--- config.mk ---
export PLATFORM = asap7
export DESIGN_NAME = output_port_arbiter
export DESIGN_NICKNAME = d
export VERILOG_FILES = /design/src/rtl/output_port_arbiter.sv
export SDC_FILE = /design/constraint.sdc
export NUM_CORES = 1
export LEC_CHECK = 0
export BUFFER_PORTS_ARGS = -buffer_cell BUFx2_ASAP7_75t_R
export CORE_UTILIZATION = 50
export CORNER = TC
export CTS_BUF_LIST = BUFx16f_ASAP7_75t_R
export DETAILED_ROUTE_END_ITERATION = 8
export PLACE_DENSITY = 0.76
export SYNTH_ARGS = -nofsm -noshare
export SYNTH_HDL_FRONTEND = slang
export SYNTH_SLANG_ARGS = --single-unit
--- constraint.sdc ---
# times in ps, capacitances in fF
create_clock -name clk -period 460 [get_ports clk]
set_input_delay 23 -clock clk [delete_from_list [all_inputs] [get_ports clk]]
set_output_delay 23 -clock clk [all_outputs]
set_load 1 [all_outputs]
--- src/rtl/output_port_arbiter.sv ---
// Per-output-port wormhole arbiter: round-robin among head flits, then the
// port stays locked to the winning input until its tail flit is transferred.
module output_port_arbiter #(
    parameter int unsigned NUM_REQ = 5,
    parameter int unsigned SEL_W   = $clog2(NUM_REQ),
    parameter int unsigned CNT_W   = 8
) (
    input  logic               clk,
    input  logic               reset_n,
    input  logic [NUM_REQ-1:0] i_req,
    input  logic [NUM_REQ-1:0] i_head,
    input  logic [NUM_REQ-1:0] i_tail,
    input  logic               i_on,
    output logic [NUM_REQ-1:0] o_grant,
    output logic               o_valid,
    output logic [SEL_W-1:0]   o_sel,
    output logic               o_busy,
    output logic [SEL_W-1:0]   o_owner,
    output logic [CNT_W-1:0]   o_stall_cnt
);

    localparam logic [SEL_W-1:0] LAST_IDX = SEL_W'(NUM_REQ - 1);
    localparam logic [CNT_W-1:0] CNT_MAX  = {CNT_W{1'b1}};

    typedef enum logic {
        IDLE   = 1'b0,
        LOCKED = 1'b1
    } state_t;

    state_t             r_state;
    state_t             w_next_state;
    logic [SEL_W-1:0]   r_ptr;
    logic [SEL_W-1:0]   w_next_ptr;
    logic [SEL_W-1:0]   r_owner;
    logic [SEL_W-1:0]   w_next_owner;
    logic [CNT_W-1:0]   r_stall;
    logic [CNT_W-1:0]   w_next_stall;
    logic [NUM_REQ-1:0] w_elig;
    logic [NUM_REQ-1:0] w_grant;
    logic [SEL_W-1:0]   w_win;
    logic [SEL_W-1:0]   w_sel;
    logic               w_found;
    logic               w_valid;
    int unsigned        w_idx;

    // Index after v, wrapping from the last input back to 0.
    function automatic logic [SEL_W-1:0] wrap_inc(input logic [SEL_W-1:0] v);
        return (v == LAST_IDX) ? '0 : v + SEL_W'(1);
    endfunction

    assign w_elig = i_req & i_head;

    // First eligible head flit scanning from the priority pointer.
    always_comb begin
        w_found = 1'b0;
        w_win   = '0;
        w_idx   = 0;
        for (int unsigned i = 0; i < NUM_REQ; i++) begin
            w_idx = (32'(r_ptr) + i) % NUM_REQ;
            if (!w_found && w_elig[SEL_W'(w_idx)]) begin
                w_found = 1'b1;
                w_win   = SEL_W'(w_idx);
            end
        end
    end

    // Grant generation, next-state and stall-counter logic.
    always_comb begin
        w_next_state = r_state;
        w_next_ptr   = r_ptr;
        w_next_owner = r_owner;
        w_grant      = '0;
        w_sel        = '0;
        w_valid      = 1'b0;
        w_next_stall = '0;

        case (r_state)
            IDLE: begin
                if (i_on && w_found) begin
                    w_grant[w_win] = 1'b1;
                    w_sel          = w_win;
                    w_next_ptr     = wrap_inc(w_win);
                    if (!i_tail[w_win]) begin
                        w_next_state = LOCKED;
                        w_next_owner = w_win;
                    end
                end
            end
            LOCKED: begin
                if (i_on && i_req[r_owner]) begin
                    w_grant[r_owner] = 1'b1;
                    w_sel            = r_owner;
                    if (i_tail[r_owner]) begin
                        w_next_state = IDLE;
                        w_next_ptr   = wrap_inc(r_owner);
                    end
                end
            end
            default: begin
                w_next_state = IDLE;
            end
        endcase

        // No transfer may leave the port while reset is held.
        if (!reset_n) begin
            w_grant = '0;
            w_sel   = '0;
        end

        w_valid = |w_grant;

        if ((r_state == LOCKED) && !w_valid) begin
            w_next_stall = (r_stall == CNT_MAX) ? r_stall : r_stall + CNT_W'(1);
        end
    end

    // State, pointer, owner and stall counter registers.
    always_ff @(posedge clk or negedge reset_n) begin
        if (!reset_n) begin
            r_state <= IDLE;
            r_ptr   <= '0;
            r_owner <= '0;
            r_stall <= '0;
        end else begin
            r_state <= w_next_state;
            r_ptr   <= w_next_ptr;
            r_owner <= w_next_owner;
            r_stall <= w_next_stall;
        end
    end

    assign o_grant     = w_grant;
    assign o_valid     = w_valid;
    assign o_sel       = w_sel;
    assign o_busy      = (r_state == LOCKED);
    assign o_owner     = r_owner;
    assign o_stall_cnt = r_stall;

endmodule

# Yosys cells after proc, flatten, opt, wreduce, memory -nomap -nowiden
# Index checks and enable logic that the tools add are counted.
[word_totals]
ff_bits = 15
latch_bits = 0
ram_bits = 0
mem_bits_ro = 0
input_bits = 18
out_inout_bits = 21
n_memories = 0
[classes]
add_sub_neg = 7
n_mul = 0
div = 5
order_cmp = 9
eq_ne = 7
shift = 0
n_mux = 51
bitwise = 3
n_reduce_logical = 17
[op_table]
columns = ["cell", "n"]
rows = [
  ["$mod 32x3->32 const B", 4],
  ["$mux 3", 13],
  ["$mod 3x3->32 const B", 1],
  ["$lt 3x4->1 const B", 7],
  ["$bmux 1 s3", 8],
  ["$mux 1", 19],
  ["$mux 8", 2],
  ["$mux 5", 3],
  ["$pmux 3 s2", 2],
  ["$pmux 5 s2", 1],
  ["$logic_and 1x1->1", 9],
  ["$add 3x2->4 const B", 2],
  ["$add 8x1->8 const B", 1],
  ["$eq 8x8->1 const B", 1],
  ["$add 3x1->3 const B", 2],
  ["$demux 1 s3", 2],
  ["$eq 3x3->1 const B", 2],
  ["$ge 3x1->1 const B", 2],
  ["$reduce_and 3->1", 2],
  ["$and 5x5->5", 1],
  ["$logic_not 1->1", 5],
  ["$reduce_or 5->1", 1],
  ["$add 3x1->4 const B", 1],
  ["$add 3x3->4 const B", 1],
  ["4 further kinds", 7],
]

# Logic depth before layout (Yosys ltp)
# Gate-level depths: netlist of the first run.
[logic_depth]
depth_word = 27
mapped_depth = 13
depth_no_buf = 11

# Least setup slack after synthesis of the first run
# Ideal clock, no wire load.
[synth_path]
path_kind = "flip-flop to flip-flop"
startpoint = "register r_ptr[2]"
endpoint = "register r_stall[4], in the netlist o_stall_cnt[4]"
setup_ps = 8.5
t_arrival_ps = 454.3
required_time_ps = 451.5
setup_slack_ps = -2.8
stages_incl_launch_ff = 14
n_path_buf = 2
synth_period_minus_slack_ps = 462.8
path_cell_list = "DFFASRHQNx1 > BUFx6f > AND2x4 > AND2x2 > AO21x1 > AO221x2 > AND4x2 > AND2x4 > AO222x2 > BUFx6f > OR3x1 > OA211x2 > AO31x2 > OA211x2"
[synth_via]
elab_chain_len = 27
word_cells_on_any_way = 51
classes_between = "4 x add/sub; 5 x div; 2 x order compare; 1 x eq/ne; 26 x mux; 13 x reduce/logical"
[synth_rtl]
columns = ["element", "line_no", "rtl"]
rows = [
  ["from (decl)", "32", "logic [SEL_W-1:0] r_ptr;"],
  ["from (signal assigned)", "126", "r_ptr <= w_next_ptr;"],
  ["parallel branches: the longest is 20 deep, another holds $mod 32x3->32", "--", ""],
  ["$mux 5 *", "79", "if (i_on && w_found) begin"],
  ["$pmux 5 s2 *", "77", "case (r_state)"],
  ["$mux 5 *", "105", "if (!reset_n) begin"],
  ["$reduce_or 5->1 *", "110", "w_valid = |w_grant;"],
  ["$logic_not 1->1 *", "112", "if ((r_state == LOCKED) && !w_valid) begin"],
  ["$logic_and 1x1->1 *", "112", ""],
  ["$ne 2x2->1 (no line) or $mux 8 (tied branches)", "--", ""],
  ["to (signal assigned)", "128", "r_stall <= w_next_stall;"],
  ["to (decl)", "36", "logic [CNT_W-1:0] r_stall;"],
]
# Every way passes the cells marked *. The select of a mux whose other input is x is not followed.
# A chain may end at the register's enable or synchronous reset.

# Final worst setup path of the first run
[layout_path]
startpoint = "register r_ptr[2]"
endpoint = "output o_valid"
[layout_via]
elab_chain_len = 24
word_cells_on_any_way = 47
classes_between = "4 x add/sub; 5 x div; 2 x order compare; 25 x mux; 11 x reduce/logical"
[layout_rtl]
columns = ["element", "line_no", "rtl"]
rows = [
  ["parallel branches: the longest is 20 deep, another holds $mod 32x3->32", "--", ""],
  ["$mux 5 *", "79", ""],
  ["$pmux 5 s2 *", "77", ""],
  ["$mux 5 *", "105", ""],
  ["$reduce_or 5->1 *", "110", ""],
  ["to (decl)", "15", "output logic o_valid,"],
]
# Marked as above.

==> impl_metrics.tcl, run 1 <==
set metrics [dict create \
    outcome "complete, but fails checks" \
    violations "setup timing" \
    rsz0062_at_grt "yes" \
    ys_ff_latch 15 \
    fp.dieH_um 9.61 \
    hold_class "input pin to asynchronous set/reset pin" \
    area.growth.synth_to_final_pct 33.6 \
    setup_violations 17 \
    yosys_warnings 1 \
    endpoint_kind "output port" \
    fin_cells 390 \
    dp.cells 365 \
    path_class "flip-flop to output port" \
    cellPowerDensity_mw_per_mm2 21200 \
    synth_ff_type "DFFASRHQNx1" \
    core_area_um2 55.1 \
    synth_area_leaders "DFFASRHQNx1 20%, AO21x1 10%, AND2x2 6.6%, NAND2x1 5.1%, OA211x2 4.8%" \
    yosys.area.top_type_share_pct 19.6 \
    finalWirelength_um 739 \
    async_flop_share_pct 100 \
    r2r_end "o_stall_cnt[3]" \
    grt_max_degree 16 \
    num_rows 27 \
    grt.total_usage_pct 9.94 \
    final_cell_mix "36 x BUFx3, 32 x AO21x1, 32 x BUFx2" \
    min_period_over_period_pct 106 \
    grt_pass1_wl_mm 1.18 \
    yosysSeqAreaShare_pct 19.6 \
    cts_tree "built" \
    drtIter0Drc 69 \
    cts_max_path_buffers 2 \
    via_count 2817 \
    drc_errors 0 \
    cts.htree.levels 1 \
    antennaDiodeCount 0 \
    final_common_cell "BUFx3" \
    numCtsBuffers 3 \
    avgRoutedWirePerCell_um 1.89 \
    place_ws_ps -2.96 \
    grt_overflow 0 \
    p_leak_nw 35.3 \
    clk_latency_ps 36 \
    drtAntennaViolNets 0 \
    grt_pass1_vias 2574 \
    layout.nets 355 \
    slew_headroom_pct 70.3 \
    vdd.ir_drop.worst_mv 6.80 \
    place_hpwl_um 548 \
    vias_per_cell 7.22 \
    cts_root_buf "BUFx16f" \
    clock-sinks 15 \
    finalHoldViolations 0 \
    critPathLaunchType "flip-flop" \
    worstMarginPinSlew_ps 95.0 \
    drt-pass1-iter-count 4 \
    utilization_pct 70.2 \
    gp_congestion 0.573 \
    dieArea_um2 92.4 \
    setup_slack_ps -29.2 \
    drv_cap 0 \
    netlist_instances 251 \
    num_io_pins 39 \
    netlist_area_um2 29.0 \
    crit_fanout 5 \
    drive_above_1_share_pct 45.2 \
    max_clock_freq_mhz 2040 \
    r2r-start "r_ptr[2]" \
    finClkSkew_ps 1.39 \
    io_buffers 38 \
    drv_slew 0 \
    reg2reg_depth 15 \
    synth_cell_type_count 41 \
    finalCriticalPeriod_ps 489 \
    syn_avg_cell_area_um2 0.115 \
    crit_arrival_ps 466 \
    synth_area_leader_cell "DFFASRHQNx1" \
    path_clk_slew_ps 9 \
    worstPathRequired_ps 437 \
    reg2reg_slack_ps -10 \
    die_w_um 9.61 \
    start_util_pct 52.6 \
]
-- worst max path at each step --
| stage | from | to | cells past startpoint | slack, ps |
|---|---|---|---|---|
| after detailed placement | r_ptr[2] | o_stall_cnt[3] | 12 | -3 |
| after global placement | r_ptr[2] | o_valid | 13 | 2 |
| after floorplan | r_ptr[2] | o_stall_cnt[1] | 13 | -0.1 |
| after CTS | r_ptr[2] | o_sel[1] | 14 | -25 |
| final | r_ptr[2] | o_valid | 14 | -29 |
| after global routing | r_ptr[2] | o_valid | 14 | -38 |
-- critical path: stages, from the launching register on --
cell and delay [ps]:
DFFASRHQNx1 59, BUFx6f 26, BUFx12f 19, AND2x4 20
AND2x4 19, AO21x1 22, AO221x2 42, AND4x2 28
AND2x4 22, AO222x2 47, OR3x1 33, OA211x2 39
AO31x2 23, INVx1 9, BUFx3 17
-- synthesized netlist by cell type, types with 2 or more instances --
cell,count
AND2x2,22
AND2x4,2
AND3x1,12
AND4x1,8
AO211x2,2
AO21x1,34
AO221x1,2
AO22x1,2
AO31x2,2
AO32x1,2
AOI211x1,2
AOI21x1,7
AOI22x1,2
BUFx2,6
BUFx3,3
BUFx6f,3
DFFASRHQNx1,15
INVx1,20
INVx2,2
NAND2x1,17
NOR2x1,14
OA211x2,12
OA21x2,9
OAI21x1,9
OAI22x1,2
OR2x2,5
OR3x1,16
OR4x1,3
XNOR2x2,2
XOR2x2,3
-- kinds of logic after synthesis --
logic type / Yosys count / synth area share (%)
and+or+nand+nor: 102 / 32.2
AOI/OAI and AO/OA: 91 / 36.2
buffers and inverters: 34 / 7.35
DFF: 15 / 19.6
xor gates and xnor gates: 7 / 3.98
adders and majority gates: 1 / 0.453
other: 1 / 0.151
-- power breakdown --
part | total, W | switching, W | internal [W]
sequential | 0.0000650 | 0.0000165 | 0.0000484
clock | 0.0000614 | 0.0000160 | 0.0000454
combinational | 0.000694 | 0.000324 | 0.000370
-- flip-flops by register name, summed over array words and instances, names as in the netlist --
name	cells
o_owner	3
r_ptr	3
o_stall_cnt	8
o_busy	1
-- layer usage --
metal  routed length [µm]  GRT usage, %
M6                      0             0
M7                      0             0
M3                    355          19.5
M2                    254          23.8
M4                    108          2.55
M5                     21          2.24
-- area by class of cell --
cell class	instances	area, µm²
Clock buffer	3	0.962
Inverter	22	1.02
Fill cell	315	16.4
Tie cell	15	0.656
Timing Repair Buffer	79	7.32
Sequential cell	15	5.69
Clock inverter	1	0.0437
Multi-Input combinational cell	201	21.4
Tap cell	54	1.57
-- timing repair --
action,CTS,global route
setup buffers,11,10
cloned,0,0
resized for setup,19,14
hold buffers,1,0
setup endpoints to repair,11,21
pin swaps,15,21
hold endpoints to repair,15,0
-- per-stage QoR --
step,cell area [µm²],TNS [ps],total power [W],hold slack (ps)
final,38.7,-176,0.000820,17.8
after global routing,38.7,-360,0.000846,19.8
after CTS,37.3,-110,0.000761,18.7
after detailed placement,34.7,-6.56,0.000627,35.3
after global placement,34.7,0,0.000625,34.0
after floorplan,29.6,-0.577,0.000527,1.84
No activity file was read; power rests on OpenSTA's default activity.
==> run 2, diff against run 1 <==
PLACE_DENSITY = default   (was 0.76)
PLACE_DENSITY_LB_ADDON = 0.08   (was default)
==> run 2 against run 1 <==
Compared with the run above: the flow still finishes with violations (setup timing); final cell count up 0.77%; worst hold slack worse by 6.1 ps; final area down 0.45%; critical endpoint unchanged; largest power group unchanged.
==> impl_metrics.tcl, run 2 (synthesis results as in run 1) <==
set metrics [dict create \
    drc_errors 0 \
    cts_max_path_buffers 2 \
    vias_per_cell 7.14 \
    violations "setup timing" \
    path_clk_slew_ps 9 \
    place_hpwl_um 559 \
    num_io_pins 39 \
    start_util_pct 52.6 \
    p_leak_nw 34.9 \
    io_buffers 38 \
    antennaDiodeCount 0 \
    num_rows 27 \
    final_common_cell "BUFx3" \
    grt_overflow 0 \
    worstMarginPinSlew_ps 92.9 \
    drtIter0Drc 69 \
    rsz0062_at_grt "yes" \
    drv_slew 0 \
    avgRoutedWirePerCell_um 1.84 \
    finalCriticalPeriod_ps 491 \
    setup_violations 17 \
    drt-pass1-iter-count 3 \
    drive_above_1_share_pct 46.6 \
    outcome "complete, but fails checks" \
    critPathLaunchType "flip-flop" \
    cellPowerDensity_mw_per_mm2 21400 \
    crit_fanout 6 \
    clock-sinks 15 \
    cts.htree.levels 1 \
    numCtsBuffers 3 \
    max_clock_freq_mhz 2030 \
    path_class "flip-flop to output port" \
    layout.nets 358 \
    power_w 0.000823 \
    min_period_over_period_pct 107 \
    drtAntennaViolNets 0 \
    area.growth.synth_to_final_pct 33.0 \
    dieArea_um2 92.4 \
    hold_class "input pin to asynchronous set/reset pin" \
    final_cell_mix "39 x BUFx3, 33 x BUFx2, 30 x AO21x1" \
    vdd.ir_drop.worst_mv 5.81 \
    drv_cap 0 \
    die_w_um 9.61 \
    crit_arrival_ps 468 \
    setup_slack_ps -31.5 \
    clk_latency_ps 36 \
    gp_congestion 0.553 \
    utilization_pct 69.9 \
    reg2reg_slack_ps -30 \
    cts_root_buf "BUFx16f" \
    worstPathRequired_ps 437 \
    cts_tree "built" \
    core_area_um2 55.1 \
    slew_headroom_pct 71.0 \
    largest_reg_flops 8 \
    endpoint_kind "output port" \
    nFillCells 311 \
    finalHoldViolations 0 \
    via_count 2805 \
    grt.total_usage_pct 9.85 \
    finalWirelength_um 724 \
    fp.dieH_um 9.61 \
    grt_pass1_wl_mm 1.16 \
    grt_max_degree 19 \
    finClkSkew_ps 1.73 \
    grt_pass1_vias 2487 \
]
-- run 2: power breakdown --
part           switching [W]  total [W]  internal (W)
Clock              0.0000166  0.0000622     0.0000456
Combinational       0.000327   0.000697      0.000370
Sequential         0.0000149  0.0000634     0.0000484
Total               0.000358   0.000823      0.000464
-- run 2: worst paths after layout --
path / start / to / cells past startpoint
max in group asynchronous: reset_n / o_stall_cnt[2] / 2
setup / recovery: r_ptr[2] / o_valid / 13
hold / removal: reset_n / o_stall_cnt[4] / 2
min in group clk: i_tail[4] / o_owner[2] / 3
hold reg to reg: o_stall_cnt[7] / o_stall_cnt[7] / 2
setup reg to reg: r_ptr[2] / o_stall_cnt[4] / 14
-- run 2: repair_timing --
action	in CTS	in global routing
gates cloned	1	0
setup buffers	7	4
hold buffers	1	0
hold endpoints to repair	15	0
setup endpoints to repair	16	21
pin swaps	14	22
gates resized for setup	21	3
-- run 2: final cells by class --
class	instances	area (µm²)	area share, %
multi-input cells	201	21.4	55.5
flip-flops and latches	15	5.69	14.8
clock inverters	1	0.0583	0.151
repair buffers	82	7.22	18.7
tie cells	15	0.656	1.70
inverters	22	1.01	2.61
well taps	54	1.57	4.09
clock buffers	3	0.962	2.50
-- run 2: layer usage --
layer	global-route usage, %	routed length, µm	vias to the layer above
M2	24.8	263	1460
M6	0	0	0
M4	1.64	98	31
M7	0	0	-
M1	-	-	1065
M5	2.81	29	0
M3	18.5	333	249
-- run 2: per-stage QoR --
step	hold slack (ps)	instance area (µm²)	cells	worst slack [ps]	TNS [ps]
after CTS	12.2	38.2	390	-32.2	-317
final	11.7	38.5	393	-31.5	-354
after global placement	35.4	35.8	377	-3.68	-15.6
after global routing	13.6	38.5	393	-40.2	-491
after floorplan	1.84	29.6	265	-0.125	-0.577
after detailed placement	34.9	35.8	377	-6.91	-38.2
-- run 2: worst max-delay path, cell delays in order (launching register included) --
cell and delay [ps]:
DFFASRHQNx1 66, BUFx6f 29, XNOR2x1 32, NAND2x1 24
OAI22x1 14, AO221x2 44, AND4x2 26, AND2x4 22
AO222x2 49, OR3x1 36, OA211x2 39, AO31x2 23
INVx1 9, BUFx3 17
==> run 3, diff against run 2 <==
ABC_AREA = 1   (was default)
==> run 3 against run 2 <==
Compared with the run above: the run ends with hold timing, setup timing unresolved; maximum frequency is 0.70% lower; worst hold slack worse by 12 ps; final area is 22% higher; utilization is 4.0 points higher; sequential cell count stayed put; synthesized area is 15% higher; clock skew hardly changed; final cell count is 22% higher; largest cell class unchanged.
==> impl_metrics.tcl, run 3 <==
set metrics [dict create \
    clk_latency_ps 36 \
    netlist_instances 295 \
    syn_avg_cell_area_um2 0.113 \
    grt_overflow 0 \
    start_util_pct 52.6 \
    clock-sinks 15 \
    setup_violations 18 \
    grt_pass1_vias 2847 \
    cts.htree.levels 1 \
    grt.total_usage_pct 9.88 \
    drv_slew 0 \
    r2r_end "o_owner[0]" \
    max_clock_freq_mhz 2020 \
    drtAntennaViolNets 0 \
    via_count 2948 \
    wl_m2_um 298 \
    final_common_cell "BUFx3" \
    crit_end "o_valid" \
    wl_m3_um 372 \
    netlist_area_um2 33.4 \
    outcome "complete, but fails checks" \
    yosysMostFrequentCell "NAND2x1" \
    synth_cell_type_count 30 \
    io_buffers 38 \
    yosys.area.top_type_share_pct 17.0 \
    final_cell_mix "73 x BUFx3, 41 x NAND2x1, 40 x INVx1" \
    area.growth.synth_to_final_pct 40.5 \
    cts_root_buf "BUFx16f" \
    violations "hold timing, setup timing" \
    die_w_um 10.2 \
    r2r-start "r_ptr[0]" \
    vias_per_cell 6.14 \
    worstPathRequired_ps 437 \
    path_clk_slew_ps 9 \
    dieArea_um2 103 \
    drtIter0Drc 26 \
    holdWs_ps -0.471 \
    avgRoutedWirePerCell_um 1.60 \
    finalHoldViolations 2 \
    finalWirelength_um 769 \
    yosysSeqAreaShare_pct 17.0 \
    num_io_pins 39 \
    drc_errors 0 \
    endpoint_kind "output port" \
    reg2reg_depth 22 \
    synth_ff_type "DFFASRHQNx1" \
    gp_congestion 0.575 \
    synth_commonest_cells "46 x NAND2x1, 43 x INVx1, 33 x NOR2x1" \
    reg2reg_slack_ps -30 \
    async_flop_share_pct 100 \
    num_rows 29 \
    slew_headroom_pct 69.5 \
    worstMarginPinSlew_ps 97.5 \
    fp.dieH_um 10.2 \
    hold_class "input pin to asynchronous set/reset pin" \
    setup_slack_ps -35.0 \
    numCtsBuffers 3 \
    place_hpwl_um 649 \
    cts_tree "built" \
    cp-startpoint "r_ptr[1]" \
    yosys_warnings 1 \
    crit_arrival_ps 472 \
    crit_fanout 7 \
    drt-pass1-iter-count 4 \
    drive_above_1_share_pct 41.2 \
    ys_ff_latch 15 \
    drv_cap 0 \
    critPathLaunchType "flip-flop" \
    layout.nets 441 \
    antennaDiodeCount 0 \
    synth_area_leader_cell "DFFASRHQNx1" \
    cts_max_path_buffers 2 \
    min_period_over_period_pct 108 \
    grt_max_degree 23 \
    largest_reg_flops 8 \
    path_class "flip-flop to output port" \
    synth_area_leaders "DFFASRHQNx1 17%, NAND2x1 12%, AOI21x1 11%, OAI21x1 9.1%, NOR2x1 8.7%" \
    finalCriticalPeriod_ps 495 \
    wl_m4_um 76 \
    grt_pass1_wl_mm 1.30 \
    fin_setup_tns_ps -390 \
    core_area_um2 63.4 \
    finClkSkew_ps 1.71 \
    rsz0062_at_grt "yes" \
]
[run 3: per-layer routing]
layer,share of wire [%],up-vias,global-route usage (%)
M7,0,-,0
M6,0,0,0
M5,2.9,0,1.60
M4,9.9,27,2.30
M3,48,154,20.2
M2,39,1571,23.7
M1,-,1196,-
[run 3: kinds of logic (layout without fill, tap and decap cells)]
logic type,Yosys count,count (layout),synth area share (%)
xor gates and xnor gates,7,7,3.36
other,1,15,0.131
AOI/OAI and AO/OA,83,83,28.3
DFF,15,15,17.0
buffers and inverters,55,168,9.04
and+or+nand+nor,134,134,42.2
[run 3: worst min path at each step]
stage	startpoint	end	depth (start not counted)
CTS	reset_n	o_stall_cnt[6]	1
finish	reset_n	o_stall_cnt[6]	1
floorplan	reset_n	o_busy	0
global placement	reset_n	o_stall_cnt[4]	1
detailed placement	reset_n	o_stall_cnt[6]	1
global route	reset_n	o_stall_cnt[6]	1
[run 3: per-stage QoR]
stage	util, %	setup slack [ps]	instance area (µm²)	cells
after floorplan	-	0.426	34.1	309
after global placement	69.0	-15.8	43.8	460
after detailed placement	69.0	-20.9	43.8	460
after CTS	73.6	-31.7	46.7	479
after global routing	73.9	-52.0	46.9	480
final	73.9	-35.0	46.9	480
[run 3: cell type report]
class,instances,area [µm²]
multi-input cells,224,25.2
well taps,58,1.69
inverters,47,2.33
repair buffers,117,10.3
flip-flops and latches,15,5.69
clock inverters,1,0.0583
tie cells,15,0.656
fillers,357,16.5
clock buffers,3,0.962
[run 3: what timing repair did]
item	4_1_cts	5_1_grt
gates cloned	0	0
hold buffers	0	0
resized for setup	11	5
pin swaps	17	10
endpoints found under the setup margin	16	22
setup buffers	15	1
[run 3: critical path: stages, from the launching register on]
cell         delay, ps
DFFASRHQNx1         56
BUFx6f              24
INVx3               13
NAND2x2             23
OAI21x1             36
OA21x2              37
NAND2x1             13
AOI21x1             25
BUFx6f              27
NOR3x2              10
NOR2x1              11
NAND2x1             23
NOR2x2              19
BUFx3               23
OAI21x1             17
OAI21x1             21
NAND3x2             30
BUFx3               23
Power of run 3 is left out: the tool's default activity adds up to more than one toggle a clock period on the data nets, which glitch-free logic cannot reach.
